`src/rtl/uart_pkg.sv`:
```
// Shared UART definitions: receiver FSM states, line levels and bit-timing helper.
package uart_pkg;

    typedef enum logic [1:0] {
        IDLE  = 2'd0,
        START = 2'd1,
        DATA  = 2'd2,
        STOP  = 2'd3
    } uart_rx_state_t;

    localparam logic UART_IDLE_LEVEL = 1'b1;
    localparam logic UART_STOP_LEVEL = 1'b1;

    function automatic int clks_per_bit(input int sys_clk, input int baud);
        return sys_clk / baud;
    endfunction

endpackage

```
`src/rtl/uart_sync.sv`:
```
// Two-flop synchronizer for an asynchronous single-bit input; reset value selectable.
module uart_sync #(
    parameter logic RESET_VAL = 1'b1
) (
    input  logic clk,
    input  logic rst,
    input  logic async_in,
    output logic sync_out
);

    logic meta_r;
    logic sync_r;

    // Two-stage capture of the asynchronous input
    always_ff @(posedge clk) begin
        if (rst) begin
            meta_r <= RESET_VAL;
            sync_r <= RESET_VAL;
        end else begin
            meta_r <= async_in;
            sync_r <= meta_r;
        end
    end

    assign sync_out = sync_r;

endmodule

```
`src/rtl/uart_rx.sv`:
```
// 8N1 LSB-first UART receiver: mid-bit sampling, stop-bit check, valid/ready holding register.
module uart_rx
    import uart_pkg::*;
#(
    parameter int DATA_BITS = 8,
    parameter int BAUD      = 9600,
    parameter int SYS_CLK   = 12000000
) (
    input  logic                 clk,
    input  logic                 rst,
    input  logic                 enable,
    input  logic                 rx_wire,
    output logic [DATA_BITS-1:0] rx_data,
    output logic                 rx_valid,
    input  logic                 rx_ready,
    output logic                 framing_error,
    output logic                 overrun,
    output logic                 busy
);

    localparam int CLKS_PER_BIT = clks_per_bit(SYS_CLK, BAUD);
    localparam int HALF_BIT     = CLKS_PER_BIT / 2;
    localparam int CNT_W        = $clog2(CLKS_PER_BIT);
    localparam int IDX_W        = (DATA_BITS > 1) ? $clog2(DATA_BITS) : 1;

    localparam logic [CNT_W-1:0] BIT_LAST  = CNT_W'(CLKS_PER_BIT - 1);
    localparam logic [CNT_W-1:0] HALF_LAST = CNT_W'(HALF_BIT - 1);
    localparam logic [IDX_W-1:0] IDX_LAST  = IDX_W'(DATA_BITS - 1);

    logic                 rx_s;
    uart_rx_state_t       state_r, state_next_s;
    logic [CNT_W-1:0]     baud_cnt_r, baud_cnt_next_s;
    logic [IDX_W-1:0]     bit_idx_r, bit_idx_next_s;
    logic [DATA_BITS-1:0] shift_r, shift_next_s;
    logic [DATA_BITS-1:0] rx_data_r;
    logic                 rx_valid_r;
    logic                 framing_error_r;
    logic                 overrun_r;
    logic                 busy_r;
    logic                 load_s;
    logic                 fe_s;
    logic                 ovr_s;

    uart_sync #(.RESET_VAL(UART_IDLE_LEVEL)) u_sync (
        .clk      (clk),
        .rst      (rst),
        .async_in (rx_wire),
        .sync_out (rx_s)
    );

    // Next-state, bit timing and stop-bit decision
    always_comb begin
        state_next_s    = state_r;
        baud_cnt_next_s = baud_cnt_r + CNT_W'(1);
        bit_idx_next_s  = bit_idx_r;
        shift_next_s    = shift_r;
        load_s          = 1'b0;
        fe_s            = 1'b0;
        ovr_s           = 1'b0;
        if (!enable) begin
            state_next_s    = IDLE;
            baud_cnt_next_s = '0;
        end else begin
            case (state_r)
                IDLE: begin
                    baud_cnt_next_s = '0;
                    if (rx_s != UART_IDLE_LEVEL) begin
                        state_next_s = START;
                    end else begin
                        state_next_s = IDLE;
                    end
                end
                START: begin
                    if (baud_cnt_r == HALF_LAST) begin
                        baud_cnt_next_s = '0;
                        bit_idx_next_s  = '0;
                        // A start bit that has gone high again by mid-bit was a glitch
                        if (rx_s == UART_IDLE_LEVEL) begin
                            state_next_s = IDLE;
                        end else begin
                            state_next_s = DATA;
                        end
                    end else begin
                        state_next_s = START;
                    end
                end
                DATA: begin
                    if (baud_cnt_r == BIT_LAST) begin
                        baud_cnt_next_s         = '0;
                        shift_next_s[bit_idx_r] = rx_s;
                        if (bit_idx_r == IDX_LAST) begin
                            state_next_s = STOP;
                        end else begin
                            bit_idx_next_s = bit_idx_r + IDX_W'(1);
                        end
                    end else begin
                        state_next_s = DATA;
                    end
                end
                STOP: begin
                    if (baud_cnt_r == BIT_LAST) begin
                        // Leave at mid-stop so an immediately following start bit is caught
                        baud_cnt_next_s = '0;
                        state_next_s    = IDLE;
                        if (rx_s == UART_STOP_LEVEL) begin
                            if (!rx_valid_r || rx_ready) begin
                                load_s = 1'b1;
                            end else begin
                                ovr_s = 1'b1;
                            end
                        end else begin
                            fe_s = 1'b1;
                        end
                    end else begin
                        state_next_s = STOP;
                    end
                end
                default: begin
                    state_next_s    = IDLE;
                    baud_cnt_next_s = '0;
                end
            endcase
        end
    end

    // State, datapath and registered outputs
    always_ff @(posedge clk) begin
        if (rst) begin
            state_r         <= IDLE;
            baud_cnt_r      <= '0;
            bit_idx_r       <= '0;
            shift_r         <= '0;
            rx_data_r       <= '0;
            rx_valid_r      <= 1'b0;
            framing_error_r <= 1'b0;
            overrun_r       <= 1'b0;
            busy_r          <= 1'b0;
        end else begin
            state_r         <= state_next_s;
            baud_cnt_r      <= baud_cnt_next_s;
            bit_idx_r       <= bit_idx_next_s;
            shift_r         <= shift_next_s;
            framing_error_r <= fe_s;
            overrun_r       <= ovr_s;
            busy_r          <= (state_next_s != IDLE);
            if (load_s) begin
                rx_data_r  <= shift_r;
                rx_valid_r <= 1'b1;
            end else if (rx_ready) begin
                rx_valid_r <= 1'b0;
            end else begin
                rx_valid_r <= rx_valid_r;
            end
        end
    end

    assign rx_data       = rx_data_r;
    assign rx_valid      = rx_valid_r;
    assign framing_error = framing_error_r;
    assign overrun       = overrun_r;
    assign busy          = busy_r;

endmodule

```
`config.mk`:
```
export PLATFORM = asap7
export DESIGN_NAME = uart_rx
export DESIGN_NICKNAME = d
export VERILOG_FILES = /design/src/rtl/uart_pkg.sv /design/src/rtl/uart_sync.sv /design/src/rtl/uart_rx.sv
export SDC_FILE = /design/constraint.sdc
export NUM_CORES = 1
export LEC_CHECK = 0
export BUFFER_PORTS_ARGS = -buffer_cell BUFx2_ASAP7_75t_R
export CORE_ASPECT_RATIO = 1.25
export CORE_MARGIN = 1.2
export CORE_UTILIZATION = 32
export CORNER = TC
export CTS_CLUSTER_SIZE = 20
export DETAILED_ROUTE_END_ITERATION = 8
export PLACE_DENSITY = 0.5
export SLEW_MARGIN = 20
export SYNTH_ARGS = -nofsm -noshare
export SYNTH_HDL_FRONTEND = slang
export SYNTH_SLANG_ARGS = --single-unit
```
`constraint.sdc`:
```
# times in ps, capacitances in fF
create_clock -name clk -period 550 [get_ports clk]
set_input_delay 137.5 -clock clk [delete_from_list [all_inputs] [get_ports clk]]
set_output_delay 137.5 -clock clk [all_outputs]
set_load 0.5 [all_outputs]
```
==> run_results.csv, run 1 <==
group,metric,value,unit
route,via_count,1725,
power_and_ir_drop,p_int,95.98,uW
yosys,synth_seq_cells,38,
yosys,netlist.area_leader.share,41.78,%
yosys,synth_cell_types,31,
clock_network,root_buffer,"BUFx2",
floorplanning,fp.coreArea,80.92,sq um
power_and_ir_drop,ir_drop,0.0008977,V
worst_hold_path,whs_path_depth,1,
route,drc,0,
sta,fin_crit_sh,60.13,%
yosys,synthArstFlopShare,0,%
route,m4WireLength,18,um
sta,worst_pin_slew,145.4,ps
power_and_ir_drop,powerDensity,4255,nW/um^2
route,drt_iter0_drc,48,
route,via_per_inst,5.847,
clock_network,cts_sinks,38,
placed_design,hpwl,319.1,um
placed_design,dp_cells,287,
global_route,grt_max_degree,23,
sta,slew_viol_final,0,
yosys,yosysTopAreaCell,"DFFHQNx1",
route,highest_layer,"M5",
placed_design,placed_area,28.69,sq um
sta,min_period,330.7,ps
yosys,synthMostInstantiatedCell,"DFFHQNx1",
route,wl_per_cell,1.441,um
sta,setup_viol,0,
setup_path,crit_arrival,371,ps
route,ant_nets,0,
yosys,synth_fp_nets,213,
global_route,grt-ovfl-total,0,
setup_path,worst_setup_path_start_kind,"register",
clock_network,clock_latency,53,ps
clock_network,clockBufferDepth,2,
route,wl_m3,218,um
floorplanning,io_pins,17,
floorplanning,die_h,12.58,um
yosys,synth_ff_type,"DFFHQNx1",
finish,fin_cells,295,
finish,fin_util,36.18,%
setup_path,critPathRequiredTime,590,ps
worst_hold_path,hold_class,"register to register",
sta,clock_skew,5.409,ps
clock_network,post-cts-setup-buffers,0,
setup_path,cp_cell_sequence,"OR5x1 -> OR5x1 -> NAND2x1 -> OA211x2",
route,drt_wl_total,425,um
yosys,synth_common_cells,"38 x DFFHQNx1, 31 x INVx1, 24 x NAND2x1",
clock_network,postCtsResizedCells,0,
finish,fin_nets,225,
finish,area_growth,10.39,%
yosys,avgSynthCellArea,0.1275,sq um
placed_design,place_ws,164.9,ps
power_and_ir_drop,p_leak,0.02603,uW
global_route,grt_first_pass_wirelength,715,um
finish,antennaDiodeCount,0,
floorplanning,dieArea,132.6,sq um
sta,rsz0062_at_grt,"false",
floorplanning,die_x,10.54,um
clock_network,cts_tree,"done",
route,drtPass1Iterations,3,
setup_path,slowest_stage,"OR5x1",
setup_path,rr_worst_depth,4,
run,cap_violations,0,
global_route,track_usage,4.063,%
sta,hold_viol,0,
power_and_ir_drop,seqPwrFrac,65.6,%
setup_path,cpMostUsedCell,"OR5x1",
sta,slew_headroom,54.56,%
power_and_ir_drop,clkPwrFrac,32.0,%
yosys,yosysWarnings,1,
finish,layout-drive-gt1-share,30.32,%
clock_network,cts-buffers-inserted,5,
setup_path,critPathMaxFanout,17,
yosys,syn_area,26.52,sq um
global_route,grt_pass1_vias,1598,
setup_path,cp-end-kind,"register",
power_and_ir_drop,swShare,22.92,%
clock_network,clk_pin_slew,34,ps
finish,fin_area,29.28,sq um
yosys,ys_seq_area_share,41.78,%
sta,fin_setup_tns,0,ps
route,wl_m2,174,um
floorplanning,fp-row-count,37,
placed_design,portBuffers,16,
placed_design,place.gp.congestion,0.4886,
sta,fmax,3024,MHz
setup_path,critPathMaxStageDelay,105,ps
power_and_ir_drop,p_sw,28.55,uW
power_and_ir_drop,p_comb_share,2.4,%
setup_path,crit_type,"register to register",
clock_network,hold_buffers,0,
clock_network,cts_max_level,2,
yosys,ys_top_cells_by_area,"DFFHQNx1 42%, NAND2x1 7.9%, OA211x2 7.0%, INVx1 5.1%, AND3x1 4.3%",
yosys,syn_inst,208,
sta,final.setup.worst_slack,219.3,ps
floorplanning,start_util,32.77,%
run_status,status,"finished, final reports clean",
==> worst max-delay path: cells and delay by family (launching register included) <==
| kind | cells | cell delay, ps |
|---|---|---|
| AOI/OAI and AO/OA | 1 | 31 |
| and+or+nand+nor | 3 | 198 |
| DFF | 1 | 86 |
==> power groups by stage <==
stage	registers (uW)	logic (uW)	clock network, uW
detailed placement	85.5	3.05	0
global route	81.7	3.20	43.6
global placement	85.5	3.04	0
finish	81.7	3.00	39.8
CTS	81.7	3.06	41.4
floorplan	85.2	2.44	0
==> area by class of cell <==
type	count	area, sq um
Clock buffer	7	0.5103
Clock inverter	1	0.07290
Fill cell	410	51.64
Inverter	32	1.414
Multi-Input combinational cell	127	12.87
Sequential cell	38	11.08
Tap cell	74	2.158
Timing Repair Buffer	16	1.166
==> metal layers <==
layer  global-route usage, %  vias to the layer above
M1                         -                      738
M2                     8.370                      918
M5                     1.523                        0
M7                         0                        -
M6                         0                        0
M3                     8.452                       52
M4                     1.369                       17
==> registers in the layout (all words and copies together), names as in the netlist <==
signal and count:
baud_cnt_r 11, rx_data 8, shift_r 8, bit_idx_r 3, state_r 2, busy 1, framing_error 1, overrun 1
rx_valid 1, u_sync.meta_r 1, u_sync.sync_out 1
==> placed cells by master, fill, tap and decap left out, drive strengths merged, types with 6 or more instances in the layout <==
master,count
OA211,16
DFFHQN,38
BUF,23
OAI21,6
NOR2,6
OR3,10
INV,33
AND5,8
NAND2,24
AND2,10
AND3,13
==> final timing paths <==
path | from | end | slack, ps
worst min-delay path | u_sync.meta_r$_SDFF_PP1_ | u_sync.sync_out$_SDFF_PP1_ | 45
worst max register to register | baud_cnt_r[0]$_SDFF_PP0_ | rx_data[4]$_SDFFE_PP0P_ | 219
worst min register to register | u_sync.meta_r$_SDFF_PP1_ | u_sync.sync_out$_SDFF_PP1_ | 45
worst max-delay path | baud_cnt_r[0]$_SDFF_PP0_ | rx_data[4]$_SDFFE_PP0P_ | 219
==> stage by stage <==
step,hold slack (ps),total power (uW)
global route,46.30,128.5
global placement,45.75,88.50
detailed placement,46.39,88.51
floorplan,45.68,87.67
CTS,45.59,126.2
finish,45.31,124.6
==> kinds of logic after synthesis <==
logic type	share of synthesized area, %
DFF	41.78
and+or+nand+nor	31.78
xor gates and xnor gates	1.209
AOI/OAI and AO/OA	15.56
buffers and inverters	9.676
Note: power is estimated with default switching activity, not from simulation.
==> run 2, diff against run 1 <==
PLACE_DENSITY = 0.52   (was 0.5)
clock period = 300 ps   (was 550 ps; I/O delays follow)
==> run_results.csv, run 2 (synthesized netlist as in run 1, its figures left out) <==
group,metric,value,unit
setup_path,crit_arrival,328,ps
route,drt_wl_total,456,um
power_and_ir_drop,clkPwrFrac,30.8,%
sta,slew_viol_final,0,
placed_design,place_ws,13.23,ps
setup_path,critPathMaxFanout,16,
setup_path,critPathRequiredTime,341,ps
floorplanning,die_h,12.58,um
sta,min_period,287.5,ps
finish,mostFrequentLayoutCells,"38 x DFFHQNx1, 31 x INVx1, 24 x NAND2x1, 23 x BUFx2, 16 x OA211x2",
route,via_count,1762,
route,drc,0,
route,via_per_inst,5.758,
floorplanning,start_util,32.77,%
floorplanning,io_pins,17,
floorplanning,fp-row-count,37,
sta,fin_setup_tns,0,ps
clock_network,hold_buffers,0,
clock_network,clockBufferDepth,2,
sta,setup_viol,0,
sta,clock_skew,3.989,ps
clock_network,cts-buffers-inserted,5,
clock_network,cts_tree,"done",
setup_path,rr_worst_depth,6,
floorplanning,die_x,10.54,um
floorplanning,dieArea,132.6,sq um
global_route,grt_pass1_vias,1709,
finish,multiInputGateArea,12.87,sq um
setup_path,rr_startpoint,"baud_cnt_r[4]$_SDFF_PP0_",
route,ant_nets,0,
finish,layout_commonest_cell,"DFFHQNx1",
finish,layout-drive-gt1-share,33.62,%
clock_network,post-cts-setup-buffers,0,
worst_hold_path,hold_class,"input pin to register",
worst_hold_path,min_from,"rst",
sta,slew_headroom,73.94,%
global_route,grt-ovfl-total,0,
finish,antennaDiodeCount,0,
finish,area_growth,14.29,%
global_route,grt_max_degree,22,
sta,final.setup.worst_slack,12.47,ps
run,cap_violations,0,
global_route,grt_first_pass_wirelength,767,um
finish,top_register,"baud_cnt_r",
setup_path,cp-end-kind,"register",
finish,fill_cells,408,
run_status,status,"finished, final reports clean",
finish,largest_reg_flops,11,
setup_path,regToRegEndpoint,"rx_data[6]$_SDFFE_PP0P_",
placed_design,portBuffers,16,
route,drt_iter0_drc,52,
route,wl_per_cell,1.490,um
worst_hold_path,worstHoldEndpoint,"rx_valid$_SDFFE_PP0P_",
power_and_ir_drop,p_int,175.4,uW
placed_design,place.gp.congestion,0.5084,
sta,worst_pin_slew,83.40,ps
global_route,track_usage,4.396,%
power_and_ir_drop,p_sw,50.69,uW
clock_network,cts_sinks,38,
sta,rsz0062_at_grt,"false",
floorplanning,fp.coreArea,80.92,sq um
power_and_ir_drop,p_comb_share,3.0,%
power_and_ir_drop,seqPwrFrac,66.2,%
setup_path,crit_type,"register to register",
power_and_ir_drop,total_power,226.1,uW
clock_network,cts_max_level,2,
clock_network,root_buffer,"BUFx2",
placed_design,hpwl,348.9,um
worst_hold_path,whs_path_depth,2,
route,drtPass1Iterations,4,
power_and_ir_drop,p_leak,0.02844,uW
sta,fin_crit_sh,95.84,%
sta,hold_viol,0,
finish,seq_area,11.08,sq um
setup_path,r2r_setup_slack,12,ps
setup_path,worst_setup_path_start_kind,"register",
power_and_ir_drop,ir_drop,0.001591,V
power_and_ir_drop,swShare,22.42,%
sta,fmax,3478,MHz
power_and_ir_drop,powerDensity,7459,nW/um^2
clock_network,clock_latency,52,ps
clock_network,postCtsResizedCells,0,
clock_network,clk_pin_slew,32,ps
finish,fin_nets,237,
==> run 2: power groups by stage <==
stage | Sequential, uW | Clock, uW | Combinational [uW]
2_1_floorplan | 156 | 0 | 4.46
3_3_place_gp | 156 | 0 | 6.84
3_5_place_dp | 156 | 0 | 6.84
4_1_cts | 150 | 71.4 | 6.86
5_1_grt | 150 | 75.5 | 7.28
6_report | 150 | 69.6 | 6.82
==> run 2: worst max path at each step <==
stage,from,endpoint,slack (ps)
global route,baud_cnt_r[4]$_SDFF_PP0_,rx_data[6]$_SDFFE_PP0P_,4
detailed placement,baud_cnt_r[4]$_SDFF_PP0_,rx_data[6]$_SDFFE_PP0P_,13
global placement,baud_cnt_r[4]$_SDFF_PP0_,rx_data[6]$_SDFFE_PP0P_,18
finish,baud_cnt_r[4]$_SDFF_PP0_,rx_data[6]$_SDFFE_PP0P_,12
floorplan,baud_cnt_r[9]$_SDFF_PP0_,rx_data[6]$_SDFFE_PP0P_,15
CTS,baud_cnt_r[4]$_SDFF_PP0_,rx_data[6]$_SDFFE_PP0P_,13
==> run 2: layout make-up <==
cell class / count / share of cell area, %
well taps: 74 / 7.119
inverters: 32 / 4.666
flip-flops and latches: 38 / 36.56
clock buffers: 7 / 1.684
repair buffers: 28 / 7.504
multi-input cells: 127 / 42.47
==> run 2: worst max-delay path: stages (launching register included) <==
cell	delay, ps
DFFHQNx1	71
INVx1	16
OR5x1	58
OR5x1	58
BUFx6f	30
NAND2x1	13
OA211x2	27
==> run 2: metrics by stage <==
step	cell area, sq um	hold WS (ps)	cells	util (%)
6_report	30.31	32.83	306	37.46
4_1_cts	30.31	31.49	306	37.46
3_5_place_dp	29.80	47.50	299	36.83
3_3_place_gp	29.80	48.80	299	36.83
5_1_grt	30.31	30.87	306	37.46
2_1_floorplan	26.52	45.68	208	-
==> run 2: layer usage <==
metal	GRT usage (%)	wire (um)	part of all wire, %	vias up
M7	0	0	0	-
M6	0	0	0	0
M5	1.341	11	2.4	0
M4	1.490	18	3.9	16
M3	9.714	250	55	45
M2	8.616	175	38	940
M1	-	-	-	761
==> run 3, diff against run 2 <==
CORE_UTILIZATION = 44   (was 32)
PLACE_DENSITY = 0.66   (was 0.52)
==> run_results.csv, run 3 (synthesized netlist as in run 1, its figures left out) <==
group,metric,value,unit
run_status,status,"finished, final reports clean",
clock_network,postCtsResizedCells,0,
route,via_count,1773,
power_and_ir_drop,p_comb_share,2.7,%
clock_network,post-cts-setup-buffers,0,
sta,hold_viol,0,
floorplanning,die_h,11.08,um
sta,slew_headroom,74.99,%
clock_network,cts_tree,"done",
finish,layout-drive-gt1-share,33.62,%
setup_path,crit_arrival,337,ps
clock_network,clk_pin_slew,35,ps
sta,min_period,283.6,ps
clock_network,hold_buffers,0,
sta,fmax,3526,MHz
route,ant_nets,0,
finish,mostFrequentLayoutCells,"38 x DFFHQNx1, 31 x INVx1, 24 x NAND2x1, 21 x BUFx2, 16 x OA211x2",
placed_design,portBuffers,16,
power_and_ir_drop,swShare,21.69,%
worst_hold_path,hold_class,"input pin to register",
power_and_ir_drop,seqPwrFrac,59.1,%
clock_network,cts_max_level,2,
setup_path,crit_start,"baud_cnt_r[4]$_SDFF_PP0_",
finish,fin_nets,236,
clock_network,cts-buffers-inserted,5,
clock_network,root_buffer,"BUFx2",
floorplanning,dieArea,103.5,sq um
sta,clock_skew,4.509,ps
power_and_ir_drop,clkPwrFrac,38.2,%
placed_design,hpwl,320.3,um
global_route,grt_pass1_vias,1663,
worst_hold_path,worstHoldEndpoint,"rx_valid$_SDFFE_PP0P_",
global_route,grt_first_pass_wirelength,704,um
worst_hold_path,min_from,"rst",
floorplanning,fp-row-count,31,
sta,timing.hold.ws,30.77,ps
floorplanning,start_util,46.20,%
global_route,grt_max_degree,22,
floorplanning,fp.coreArea,57.40,sq um
sta,worst_pin_slew,80.02,ps
power_and_ir_drop,powerDensity,8363,nW/um^2
finish,antennaDiodeCount,0,
power_and_ir_drop,ir_drop,0.001563,V
route,wl_per_cell,1.405,um
setup_path,critPathRequiredTime,353,ps
finish,fill_cells,334,
sta,fin_crit_sh,94.54,%
finish,fin_area,30.21,sq um
worst_hold_path,whs_path_depth,2,
route,drc,0,
power_and_ir_drop,p_leak,0.02884,uW
sta,fin_setup_tns,0,ps
sta,final.setup.worst_slack,16.39,ps
route,drt_iter0_drc,33,
setup_path,rr_startpoint,"baud_cnt_r[4]$_SDFF_PP0_",
sta,setup_viol,0,
route,drtPass1Iterations,3,
global_route,grt-ovfl-total,0,
finish,area_growth,13.91,%
clock_network,cts_sinks,38,
global_route,track_usage,5.179,%
clock_network,clock_latency,53,ps
setup_path,cp-end-kind,"register",
route,via_per_inst,6.031,
finish,fin_util,52.63,%
setup_path,crit_type,"register to register",
finish,layout_commonest_cell,"DFFHQNx1",
power_and_ir_drop,p_int,197.8,uW
setup_path,r2r_setup_slack,16,ps
run,cap_violations,0,
power_and_ir_drop,p_sw,54.80,uW
floorplanning,die_x,9.344,um
route,drt_wl_total,413,um
finish,top_register,"baud_cnt_r",
floorplanning,io_pins,17,
placed_design,placed_area,29.36,sq um
setup_path,critPathMaxFanout,6,
setup_path,rr_worst_depth,5,
finish,largest_reg_flops,11,
placed_design,place_ws,19.34,ps
sta,slew_viol_final,0,
clock_network,clockBufferDepth,2,
placed_design,place.gp.congestion,0.4966,
setup_path,regToRegEndpoint,"shift_r[6]$_SDFFE_PP0P_",
setup_path,worst_setup_path_start_kind,"register",
sta,rsz0062_at_grt,"false",
run 3: area by class of cell:
| type | count | area [sq um] | area share (%) |
|---|---|---|---|
| clock inverter | 1 | 0.07290 | 0.2413 |
| inverter | 32 | 1.414 | 4.681 |
| timing repair buffer | 27 | 2.187 | 7.239 |
| tap | 62 | 1.808 | 5.985 |
| multi-input combinational | 127 | 12.87 | 42.62 |
| clock buffer | 7 | 0.7727 | 2.558 |
| sequential | 38 | 11.08 | 36.68 |
run 3: per-stage QoR:
stage               instances  total power (uW)
floorplan                 208             160.7
global placement          286             163.0
detailed placement        286             163.0
CTS                       294             253.8
global route              294             257.9
finish                    294             252.7
run 3: power by group through the flow:
stage	Sequential [uW]	Combinational [uW]	Clock, uW
after floorplan	156	4.46	0
after global placement	156	6.84	0
after detailed placement	156	6.84	0
after CTS	149	6.85	97.6
after global routing	149	7.17	101
final	149	6.79	96.5
run 3: worst max-delay path, cell delays in order, from the launching register on:
cell and delay (ps):
DFFHQNx1 72, INVx1 16, OR5x1 58, OR4x2 61
OR4x1 40, OA211x2 36
run 3: metal layers:
metal	wire length, um	share of wire [%]	track usage, %	vias up
M1	-	-	-	760
M2	160	39	10.38	940
M3	224	54	11.31	57
M4	17	4.1	1.612	16
M5	11	2.7	1.701	0
M6	0	0	0	0
M7	0	0	0	-
run 3: worst max path at each step:
stage / to / slack [ps] / cells after the start
after floorplan: rx_data[6]$_SDFFE_PP0P_ / 15 / 7
after global placement: shift_r[6]$_SDFFE_PP0P_ / 21 / 6
after detailed placement: shift_r[6]$_SDFFE_PP0P_ / 19 / 6
after CTS: shift_r[6]$_SDFFE_PP0P_ / 17 / 5
after global routing: rx_data[3]$_SDFFE_PP0P_ / 8 / 6
final: shift_r[6]$_SDFFE_PP0P_ / 16 / 5
